### src/rtl/seq_detect_moore_param.sv
// Parametrised Moore serial pattern detector with a sample enable, a saturating
// match counter and a synchronous counter clear.
module seq_detect_moore_param #(
  parameter int           N       = 4,
  parameter logic [N-1:0] PATTERN = 4'b1001,
  parameter bit           OVERLAP = 1'b1,
  parameter int           CNT_W   = 8
) (
  input  logic                     clk,
  input  logic                     rst,
  input  logic                     en,
  input  logic                     in,
  input  logic                     clr,
  output logic                     d,
  output logic [$clog2(N+1)-1:0]   state,
  output logic [CNT_W-1:0]         match_cnt
);

  localparam int SW   = $clog2(N + 1);
  localparam int TABN = 2 ** SW;

  // Next matched-prefix length after consuming b from prefix length k: the
  // longest prefix of PATTERN that is a suffix of (matched prefix, b).
  function automatic logic [SW-1:0] next_state(input int k, input logic b);
    logic [16:0] s;
    int          best;
    logic        ok;
    s    = '0;
    best = 0;
    if (k == N && !OVERLAP) begin
      best = (b == PATTERN[N-1]) ? 1 : 0;
    end else begin
      // s[0] is the newest bit, s[i] the bit consumed i edges earlier
      s[0] = b;
      for (int i = 1; i <= 16; i++) begin
        if (i <= k) s[i] = PATTERN[N-k+i-1];
      end
      for (int j = 1; j <= N; j++) begin
        if (j <= k + 1) begin
          ok = 1'b1;
          for (int t = 0; t < N; t++) begin
            if (t < j && s[t] != PATTERN[N-j+t]) ok = 1'b0;
          end
          if (ok) best = j;
        end
      end
    end
    return SW'(best);
  endfunction

  logic [SW-1:0] nxt0 [TABN];
  logic [SW-1:0] nxt1 [TABN];

  // Unreachable encodings above N fall back to the idle state.
  generate
    for (genvar gi = 0; gi < TABN; gi++) begin : g_tab
      if (gi <= N) begin : g_live
        assign nxt0[gi] = next_state(gi, 1'b0);
        assign nxt1[gi] = next_state(gi, 1'b1);
      end else begin : g_dead
        assign nxt0[gi] = '0;
        assign nxt1[gi] = '0;
      end
    end
  endgenerate

  logic [SW-1:0]    state_q, state_d;
  logic             d_q, d_d;
  logic [CNT_W-1:0] cnt_q, cnt_d;

  always_comb begin
    state_d = state_q;
    cnt_d   = cnt_q;
    if (en) begin
      state_d = in ? nxt1[state_q] : nxt0[state_q];
      if (state_d == SW'(N) && cnt_q != {CNT_W{1'b1}}) cnt_d = cnt_q + 1'b1;
    end
    if (clr) cnt_d = '0;
    d_d = (state_d == SW'(N));
  end

  always_ff @(posedge clk or negedge rst) begin
    if (!rst) begin
      state_q <= '0;
      d_q     <= 1'b0;
      cnt_q   <= '0;
    end else begin
      state_q <= state_d;
      d_q     <= d_d;
      cnt_q   <= cnt_d;
    end
  end

  assign d         = d_q;
  assign state     = state_q;
  assign match_cnt = cnt_q;

endmodule
### config.mk
export PLATFORM = asap7
export DESIGN_NAME = seq_detect_moore_param
export DESIGN_NICKNAME = d
export VERILOG_FILES = /design/src/rtl/seq_detect_moore_param.sv
export SDC_FILE = /design/constraint.sdc
export NUM_CORES = 1
export LEC_CHECK = 0
export BUFFER_PORTS_ARGS = -buffer_cell BUFx2_ASAP7_75t_R
export CAP_MARGIN = 20
export CELL_PAD_IN_SITES_DETAIL_PLACEMENT = 0
export CELL_PAD_IN_SITES_GLOBAL_PLACEMENT = 1
export CORE_MARGIN = 1.2
export CORE_UTILIZATION = 45
export CORNER = BC
export DETAILED_ROUTE_END_ITERATION = 10
export PLACE_DENSITY = 0.82
export SETUP_SLACK_MARGIN = 30.0
export SLEW_MARGIN = 25
export SYNTH_ARGS = -nofsm -noshare
export SYNTH_HDL_FRONTEND = slang
export SYNTH_SLANG_ARGS = --single-unit
### constraint.sdc
# times in ps, capacitances in fF
create_clock -name clk -period 470 [get_ports clk]
set_clock_uncertainty 15 [all_clocks]
set_input_delay 70.5 -clock clk [delete_from_list [all_inputs] [get_ports clk]]
set_output_delay 70.5 -clock clk [all_outputs]
set_load 1 [all_outputs]
Yosys cells after proc, flatten, opt, wreduce, memory -nomap -nowiden:

Memories as Yosys holds them, arrays and structs flattened.
Index checks and enable logic that the tools add are counted.

* flip-flop bits (word level): 12
* ROM bits: 48
* bits of input ports: 5
* logic and storage cells: 24
* memories: 2

* add/subtract/negate cells: 1
* $lt $le $gt $ge: 1
* equal/unequal tests: 3
* mux-type cells: 9
* bitwise logic cells: 1
* reductions and logical operators: 4

Memories
* (no name shown): words 8, bits a word 3, read ports 1, clocked after memory_dff 0, write ports 0, line 75 `state_d = in ? nxt1[state_q] : nxt0[state_q];`
* (no name shown): words 8, bits a word 3, read ports 1, clocked after memory_dff 0, write ports 0, line 75

Operators with widths (number)
* 8-bit 2-to-1 mux: 3
* 3-bit 2-to-1 mux: 6
* 8-bit by 1-bit adder with 8-bit output, second input constant: 1
* 8-bit inequality test, second input constant: 1
* 3-bit == test, second input constant: 2
* 4-bit >= comparator, second input constant: 1
* 3-bit NOT with 4-bit output: 1
* 2-bit nonzero test: 2
* 2-bit AND reduction: 1
* 1-bit logical AND: 1

Longest topological paths before layout:

Gate-level depths: netlist of the first run.

* depth in word-level cells: 10
* mapped depth: 4
* mapped depth without buffers: 4

Worst setup path after synthesis of the first run:

No wires, ideal clock.

* kind: in2reg
* from: in in
* to: reg cnt_q[5] (netlist: match_cnt[5])
* setup time: 5.9 ps
* arrival time: 175.8 ps
* path slack: 273.3 ps
* stages on the path: 4
* path buffers: 0
* cells stage by stage: INVx1 -> OR5x2 -> OR5x1 -> OA211x2

* word-level cells in the longest chain between the ends: 5

RTL lines
* start, declared: line 12 `input logic in,`
* 3-bit 2-to-1 mux: line 75
* 3-bit == test: line 76 `if (state_d == SW'(N) && cnt_q != {CNT_W{1'b1}}) cnt_d = cnt_q + 1'b1;`
* 1-bit logical AND: line 76
* 2-bit nonzero test (no line)
* 2-bit AND reduction (no line)
* end signal, assigned: line 90 `cnt_q <= cnt_d;`
* end, declared: line 69 `logic [CNT_W-1:0] cnt_q, cnt_d;`

Every way passes these cells.
A chain may end at the register's enable or synchronous reset.

Final worst setup path of the first run:

* from: reg cnt_q[0] (netlist: match_cnt[0])
* to: out match_cnt[0]

RTL lines
* end, declared: line 16 `output logic [CNT_W-1:0] match_cnt`

No word-level cell between the ends.

==> flow_summary.json, run 1 <==
{
  "hold_viol": 0,
  "status": "finished clean",
  "io_buffers": 16,
  "yosysTopAreaCell": "DFFASRHQNx1",
  "io-pin-count": 17,
  "path_max_fanout": 5,
  "worstSetupPathType": "reg2out",
  "multi_input_area_sq_um": 4.88,
  "cts_setup_buffers": 0,
  "grt_pass1_wl_um": 308,
  "worst_setup_path_end_kind": "primary output",
  "cts_buffers": 3,
  "crit_path_start_kind": "register",
  "cp.required_ps": 385,
  "cts.clk_slew.worst_paths_ps": 17,
  "critical_path.cell_chain": "INVx1 -> BUFx2",
  "critical_path.max_stage_delay_ps": 54,
  "tightest_slew_ps": 44.3,
  "vias_per_cell": 5.79,
  "r2r_end": "match_cnt[7]",
  "syn-mean-instance-area_sq_um": 0.139,
  "maxSlewHeadroom_pct": 86.2,
  "setup_viol": 0,
  "coreArea_sq_um": 21.6,
  "track_usage_pct": 4.76,
  "cts.sinks": 12,
  "layout_min_cycle_time_ps": 210,
  "r2r_start": "match_cnt[1]",
  "wirelength_um": 191,
  "clk_path_buf_depth": 2,
  "drv_slew": 0,
  "cp-startpoint": "match_cnt[0]",
  "die_area_sq_um": 51.6,
  "synth_top_area_share_pct": 44.1,
  "final_common_cell": "BUFx2",
  "ir_drop_v": 0.00196,
  "die_h_um": 7.19,
  "die_w_um": 7.19,
  "dr.pass1.iters": 2,
  "rrSetupSlack_ps": 274,
  "grt_max_degree": 13,
  "gp_congestion": 0.486,
  "cp_top_family": "flip-flops",
  "r2r_cells": 4,
  "layout-drive-gt1-share_pct": 41.0,
  "initial_core_util_pct": 47.8,
  "max_freq_mhz": 4770,
  "gr-total-overflow": 0,
  "dr.first_iter.drc_count": 18,
  "cts_root_buf": "BUFx2",
  "yosys-top-cells-area": "DFFASRHQNx1 (44%), INVx1 (5.5%), OA211x2 (4.5%)",
  "crit_slowest_cell": "DFFASRHQNx1",
  "antenna_cells": 0,
  "setup_tns_ps": 0,
  "maxCapViolCount": 0,
  "ant_nets": 0,
  "cts_resized": 0,
  "wl_per_cell_um": 1.37,
  "final_cell_mix": "BUFx2 (19), INVx1 (13), DFFASRHQNx1 (12), TIEHIx1 (12)",
  "p_leak_nw": 6.08,
  "dp_cells": 135,
  "yosysWarnings": 1,
  "fin_nets": 111,
  "drc": 0,
  "cp_num_buf_inv": 2,
  "hp-class": "in2async",
  "regArea_sq_um": 4.55,
  "htree_levels": 1,
  "period_share_pct": 44.6,
  "dpl.hpwl_um": 150,
  "final_cells": 139,
  "rsz0062_at_grt": "false",
  "rows": 17,
  "ys_ff_latch": 12,
  "seq_area_frac_synth_pct": 44.1,
  "syn_to_final_growth_pct": 29.4,
  "arrival_ps": 124,
  "nFillCells": 137,
  "grt_pass1_vias": 722,
  "synth_area_sq_um": 10.3,
  "clock_latency_ps": 30,
  "powerDensity_nw_per_um2": 7730,
  "num_vias": 805,
  "ys_types": 24,
  "tritoncts": "built",
  "holdBufCountCts": 0,
  "synthCells": 74
}
## cell usage after synthesis
master       instances
OR4x1                2
OA211x2              4
INVx3                2
TIEHIx1              1
INVx2                2
AND3x1               3
OR5x2                1
NAND3x1              1
NOR2x1               5
OR5x1                3
OR3x1                1
OR2x2                2
OA21x2               1
AND5x1               2
AND2x2               4
OR4x2                3
AOI211x1             1
INVx1               13
OAI21x1              2
AND4x2               1
AO221x2              2
AO21x1               5
DFFASRHQNx1         12
AND5x2               1
## kinds of logic after synthesis
group / share of synthesized area [%]
and+or+nand+nor: 30.6
AOI/OAI and AO/OA: 16.8
other: 0.424
DFF: 44.1
buffers and inverters: 8.06
## how the worst max path moves through the flow
stage                         to  cells after the start
finish              match_cnt[0]                      2
global route        match_cnt[0]                      2
CTS                 match_cnt[0]                      2
detailed placement  match_cnt[5]                      5
global placement    match_cnt[5]                      5
floorplan           match_cnt[5]                      4
## routing by layer
| metal | GRT usage [%] | wire (um) | vias to the layer above | part of all wire, % |
|---|---|---|---|---|
| M7 | 0 | 0 | - | 0 |
| M1 | - | - | 315 | - |
| M5 | 2.19 | 7 | 0 | 3.7 |
| M4 | 0.983 | 14 | 9 | 7.3 |
| M2 | 10.8 | 79 | 432 | 41 |
| M6 | 0 | 0 | 0 | 0 |
| M3 | 9.21 | 90 | 49 | 47 |
## flip-flops by register name, indices dropped and copies added, names as in the netlist
name	flops
state	3
match_cnt	8
d	1
## power breakdown
part | switching, W | leakage [nW] | internal (W) | total [W]
Combinational | 0.0000166 | 4.57 | 0.0000174 | 0.0000341
Sequential | 0.00000693 | 1.23 | 0.0000311 | 0.0000381
Clock | 0.0000129 | 0.283 | 0.0000181 | 0.0000309
Total | 0.0000364 | 6.08 | 0.0000666 | 0.000103
## final cells by class
class                      count  share of cell area, %
multi-input combinational     44                   36.6
tap                           34                   7.43
sequential                    12                   34.1
clock buffer                   4                   2.95
timing repair buffer          16                   8.74
inverter                      17                   6.23
tie                           12                   3.93
## through the flow
stage          util, %  hold slack (ps)  total power [W]  setup WS [ps]  instance area [sq um]
6_report          61.9             25.6         0.000103            260                   13.3
5_1_grt           61.9             26.2         0.000107            256                   13.3
4_1_cts           61.9             25.9         0.000104            260                   13.3
3_5_place_dp      60.0             29.8        0.0000728            249                   12.9
3_3_place_gp      60.0             29.8        0.0000730            250                   12.9
2_1_floorplan        -             27.3        0.0000628            273                   10.8
Note: power is estimated with default switching activity, not from simulation.
==> run 2, diff against run 1 <==
--- a/config.mk
+++ b/config.mk
@@ -5,15 +5,16 @@
 export SDC_FILE = /design/constraint.sdc
 export NUM_CORES = 1
 export LEC_CHECK = 0
+export ABC_AREA = 1
 export BUFFER_PORTS_ARGS = -buffer_cell BUFx2_ASAP7_75t_R
 export CAP_MARGIN = 20
 export CELL_PAD_IN_SITES_DETAIL_PLACEMENT = 0
 export CELL_PAD_IN_SITES_GLOBAL_PLACEMENT = 1
 export CORE_MARGIN = 1.2
-export CORE_UTILIZATION = 45
+export CORE_UTILIZATION = 38
 export CORNER = BC
 export DETAILED_ROUTE_END_ITERATION = 10
-export PLACE_DENSITY = 0.82
+export PLACE_DENSITY = 0.74
 export SETUP_SLACK_MARGIN = 30.0
 export SLEW_MARGIN = 25
 export SYNTH_ARGS = -nofsm -noshare
==> constraint.sdc (replaced) <==
# times in ps, capacitances in fF
create_clock -name clk -period 175 [get_ports clk]
set_clock_uncertainty 15 [all_clocks]
set_input_delay 26.25 -clock clk [delete_from_list [all_inputs] [get_ports clk]]
set_output_delay 26.25 -clock clk [all_outputs]
set_load 1 [all_outputs]
==> flow_summary.json, run 2 <==
{
  "worst_setup_path_end_kind": "register",
  "max_freq_mhz": 5920,
  "dr.first_iter.drc_count": 5,
  "dr_wl_m4_um": 15,
  "p_leak_nw": 11.9,
  "synthCells": 92,
  "gp_congestion": 0.456,
  "pre_cts_slack_ps": 4.89,
  "io_buffers": 16,
  "antenna_cells": 0,
  "rsz0062_at_grt": "true",
  "ir_drop_v": 0.00697,
  "ant_nets": 0,
  "dpl.hpwl_um": 169,
  "clkPwrFrac_pct": 37.0,
  "status": "finished clean",
  "grt_pass1_wl_um": 390,
  "tritoncts": "built",
  "clock_latency_ps": 32,
  "grt_max_degree": 13,
  "seq_power_share_pct": 30.0,
  "hp-class": "in2reg",
  "yosysWarnings": 1,
  "p_comb_share_pct": 33.0,
  "io-pin-count": 17,
  "yosys-top-cells-area": "DFFASRHQNx1 (39%), AOI21x1 (9.9%), NOR2x1 (8.9%)",
  "cts.sinks": 12,
  "synth_flop_cell": "DFFASRHQNx1",
  "whs_ps": 0.0543,
  "maxSlewHeadroom_pct": 87.8,
  "die_area_sq_um": 63.4,
  "wirelength_um": 244,
  "die_h_um": 7.96,
  "synth_most_common_cell": "INVx1",
  "switching_share_pct": 35.6,
  "setup_tns_ps": 0,
  "drv_slew": 0,
  "syn-mean-instance-area_sq_um": 0.128,
  "clk_path_buf_depth": 2,
  "arrival_ps": 171,
  "layout_min_cycle_time_ps": 169,
  "rows": 20,
  "dr.pass1.iters": 2,
  "initial_core_util_pct": 39.6,
  "final_cell_mix": "BUFx3 (41), BUFx2 (14), DFFASRHQNx1 (12), TIEHIx1 (12), NOR2x1 (11)",
  "htree_levels": 1,
  "route.m3.wl_um": 126,
  "wl_per_cell_um": 1.21,
  "m2Wirelength_um": 87,
  "largest_reg_flops": 8,
  "setup_viol": 0,
  "cts.clk_slew.worst_paths_ps": 20,
  "tightest_slew_ps": 39.0,
  "fin_nets": 167,
  "synthArstFlopShare_pct": 100,
  "synth_top_area_share_pct": 38.7,
  "cts_buffers": 3,
  "cp.required_ps": 177,
  "period_share_pct": 96.6,
  "switchingPower_w": 0.0000841,
  "num_vias": 992,
  "coreArea_sq_um": 29.7,
  "synth_common_cells": "INVx1 (17), DFFASRHQNx1 (12), NOR2x1 (12), NAND2x1 (11), AOI21x1 (10)",
  "die_w_um": 7.96,
  "layout-drive-gt1-share_pct": 52.2,
  "gr-total-overflow": 0,
  "crit_path_start_kind": "register",
  "hold_viol": 0,
  "seq_area_frac_synth_pct": 38.7,
  "track_usage_pct": 4.96,
  "syn_to_final_growth_pct": 60.6,
  "final_common_cell": "BUFx3",
  "rrSetupSlack_ps": 6,
  "cts_root_buf": "BUFx2",
  "post-route-util_pct": 63.5,
  "layout_setup_ws_ps": 6.03,
  "worstSetupPathType": "reg2reg",
  "highest_layer": "M5",
  "grt_pass1_vias": 952,
  "synth_area_sq_um": 11.8,
  "path_max_fanout": 4,
  "yosysTopAreaCell": "DFFASRHQNx1",
  "powerDensity_nw_per_um2": 12500,
  "ys_types": 17,
  "internal_power_w": 0.000152,
  "ys_ff_latch": 12,
  "drc": 0,
  "vias_per_cell": 4.94,
  "maxCapViolCount": 0
}
-- run 2: cell count changes after synthesis, moves of 4 or more --
cell / before / now
OAI21x1: 2 / 9
INVx1: 13 / 17
AOI21x1: 0 / 10
OA211x2: 4 / 0
NAND2x1: 0 / 11
NOR2x1: 5 / 12
-- run 2: layout make-up --
cell class	instances	area, sq um
Inverter	21	1.15
Tap cell	40	1.17
Tie cell	12	0.525
Sequential cell	12	4.55
Fill cell	165	10.8
Timing Repair Buffer	55	4.83
Clock buffer	4	0.394
Multi-Input combinational cell	57	6.28
-- run 2: timing repair --
action / 4_1_cts / 5_1_grt
pin swaps: 6 / 5
setup buffers: 14 / 9
hold buffers: 5 / 1
gates cloned: 1 / 0
setup endpoints to repair: 19 / 20
gates resized for setup: 20 / 8
endpoints found under the hold margin: 14 / 1
-- run 2: per-layer routing --
| layer | vias up | GRT usage, % |
|---|---|---|
| M1 | 404 | - |
| M6 | 0 | 0 |
| M2 | 531 | 9.90 |
| M5 | 0 | 2.02 |
| M7 | - | 0 |
| M3 | 41 | 10.3 |
| M4 | 16 | 1.96 |
-- run 2: path summary, 6_finish.rpt --
path | end | from | cells past startpoint
worst min-delay path | match_cnt[5] | clr | 4
worst max-delay path | match_cnt[0] | match_cnt[5] | 7
max in group asynchronous | d | rst | 3
min in group asynchronous | match_cnt[5] | rst | 3
worst min register to register | match_cnt[7] | match_cnt[7] | 2
worst max register to register | match_cnt[0] | match_cnt[5] | 7
-- run 2: power by group through the flow --
| stage | registers (W) | logic, W | clock network [W] |
|---|---|---|---|
| after global placement | 0.0000727 | 0.0000565 | 0 |
| after global routing | 0.0000711 | 0.0000816 | 0.0000917 |
| after CTS | 0.0000709 | 0.0000739 | 0.0000878 |
| after detailed placement | 0.0000726 | 0.0000574 | 0 |
| final | 0.0000709 | 0.0000780 | 0.0000875 |
| after floorplan | 0.0000752 | 0.0000353 | 0 |
-- run 2: logic make-up after synthesis --
family / after synthesis / share of synthesized area, %
AOI/OAI and AO/OA: 23 / 23.0
buffers and inverters: 22 / 9.05
DFF: 12 / 38.7
other: 1 / 0.372
and+or+nand+nor: 34 / 28.9
-- run 2: worst max-delay path, stage by stage, from the launching register on --
cell and delay [ps]:
DFFASRHQNx1 47, NOR2x1 16, NAND2x2 14, NOR2x2 12, AOI21x1 13, BUFx3 19, OAI21x1 8, NOR2x1 8
-- run 2: metrics by stage --
step	power (W)	area (sq um)	cells
after global placement	0.000129	15.4	167
after detailed placement	0.000130	15.4	167
after CTS	0.000232	17.8	191
after floorplan	0.000110	12.3	103
final	0.000236	18.9	201
after global routing	0.000244	18.9	201
==> run 3, diff against run 2 <==
--- a/config.mk
+++ b/config.mk
@@ -6,6 +6,7 @@
 export NUM_CORES = 1
 export LEC_CHECK = 0
 export ABC_AREA = 1
+export ABC_CLOCK_PERIOD_IN_PS = 175
 export BUFFER_PORTS_ARGS = -buffer_cell BUFx2_ASAP7_75t_R
 export CAP_MARGIN = 20
 export CELL_PAD_IN_SITES_DETAIL_PLACEMENT = 0
@@ -14,6 +15,7 @@
 export CORE_UTILIZATION = 38
 export CORNER = BC
 export DETAILED_ROUTE_END_ITERATION = 10
+export MAX_ROUTING_LAYER = M5
 export PLACE_DENSITY = 0.74
 export SETUP_SLACK_MARGIN = 30.0
 export SLEW_MARGIN = 25
==> flow_summary.json, run 3 (synthesis results as in run 2) <==
{
  "cp.required_ps": 177,
  "rrSetupSlack_ps": 6,
  "final_cell_area_sq_um": 18.9,
  "syn_to_final_growth_pct": 60.6,
  "drc": 0,
  "whs_ps": 0.418,
  "cts.clk_slew.worst_paths_ps": 20,
  "cts_root_buf": "BUFx2",
  "gr-total-overflow": 0,
  "clock_latency_ps": 31,
  "die_area_sq_um": 63.4,
  "maxSlewHeadroom_pct": 87.9,
  "route.m3.wl_um": 127,
  "largest_reg_flops": 8,
  "io_buffers": 16,
  "layout_setup_ws_ps": 6.47,
  "final_common_cell": "BUFx3",
  "final_cell_mix": "BUFx3 (41), BUFx2 (14), DFFASRHQNx1 (12), TIEHIx1 (12), NOR2x1 (11)",
  "rsz0062_at_grt": "true",
  "path_max_fanout": 4,
  "die_w_um": 7.96,
  "dr.pass1.iters": 2,
  "worst_setup_path_end_kind": "register",
  "hold_viol": 0,
  "rows": 20,
  "worstSetupPathType": "reg2reg",
  "htree_levels": 1,
  "gp_congestion": 0.467,
  "wirelength_um": 243,
  "track_usage_pct": 6.46,
  "die_h_um": 7.96,
  "r2r_start": "match_cnt[4]",
  "cp-startpoint": "match_cnt[4]",
  "coreArea_sq_um": 29.7,
  "pre_cts_slack_ps": 4.83,
  "tightest_slew_ps": 38.7,
  "period_share_pct": 96.3,
  "arrival_ps": 171,
  "powerDensity_nw_per_um2": 12500,
  "cts.sinks": 12,
  "layout_min_cycle_time_ps": 169,
  "setup_viol": 0,
  "ant_nets": 0,
  "cp-endpoint": "match_cnt[0]",
  "cts_buffers": 3,
  "hp-class": "in2reg",
  "io-pin-count": 17,
  "dpl.hpwl_um": 169,
  "maxCapViolCount": 0,
  "antenna_cells": 0,
  "vias_per_cell": 4.82,
  "clk_path_buf_depth": 2,
  "ir_drop_v": 0.00696,
  "grt_max_degree": 13,
  "p_leak_nw": 11.9,
  "placed_area_sq_um": 15.4,
  "dr.first_iter.drc_count": 7,
  "num_vias": 969,
  "m2Wirelength_um": 87,
  "drv_slew": 0,
  "grt_pass1_vias": 952,
  "r2r_cells": 7,
  "layout-drive-gt1-share_pct": 52.2,
  "tritoncts": "built",
  "max_freq_mhz": 5930,
  "initial_core_util_pct": 39.6,
  "grt_pass1_wl_um": 390,
  "fin_nets": 167,
  "status": "finished clean",
  "nFillCells": 165,
  "crit_path_start_kind": "register",
  "r2r_end": "match_cnt[0]",
  "dr_wl_m4_um": 14,
  "wl_per_cell_um": 1.21
}
[run 3: layout make-up]
cell class	count	area, sq um	area share [%]
timing repair buffer	55	4.83	25.5
multi-input combinational	57	6.28	33.3
clock buffer	4	0.394	2.08
inverter	21	1.15	6.10
tap	40	1.17	6.17
tie	12	0.525	2.78
sequential	12	4.55	24.1
[run 3: worst min path at each step]
stage	end	cells past startpoint	startpoint
after floorplan	d	0	rst
after global placement	match_cnt[5]	1	rst
after detailed placement	match_cnt[5]	1	rst
after CTS	state[0]	3	en
after global routing	state[0]	3	en
final	match_cnt[5]	4	clr
[run 3: what timing repair did]
| item | 4_1_cts | 5_1_grt |
|---|---|---|
| hold buffers | 5 | 1 |
| pin swaps | 6 | 5 |
| setup buffers | 14 | 9 |
| resized for setup | 20 | 8 |
| cloned | 1 | 0 |
| endpoints found under the hold margin | 14 | 1 |
| setup endpoints to repair | 19 | 20 |
[run 3: per-layer routing]
metal | GRT usage, % | vias up | part of all wire, %
M2 | 10.1 | 510 | 36
M6 | - | 0 | 0
M4 | 1.69 | 14 | 5.8
M3 | 10.2 | 41 | 52
M1 | - | 404 | -
M7 | - | - | 0
M5 | 2.09 | 0 | 5.8
[run 3: power by group]
group | internal, W | total [W] | switching (W) | leakage (nW)
sequential | 0.0000673 | 0.0000709 | 0.00000359 | 1.22
combinational | 0.0000363 | 0.0000779 | 0.0000416 | 10.4
clock | 0.0000487 | 0.0000872 | 0.0000385 | 0.283
[run 3: worst max-delay path, stage by stage, from the launching register on]
cell	delay [ps]
DFFASRHQNx1	48
INVx2	13
NAND2x2	15
NOR2x2	12
AOI21x1	13
BUFx3	19
OAI21x1	8
NOR2x1	8
[run 3: stage by stage]
stage	instances	utilization, %	TNS, ps	power, W
floorplan	103	-	-50.1	0.000110
detailed placement	167	51.7	0	0.000130
finish	201	63.5	0	0.000236
global placement	167	51.7	0	0.000129
CTS	191	59.9	0	0.000232
global route	201	63.5	0	0.000244
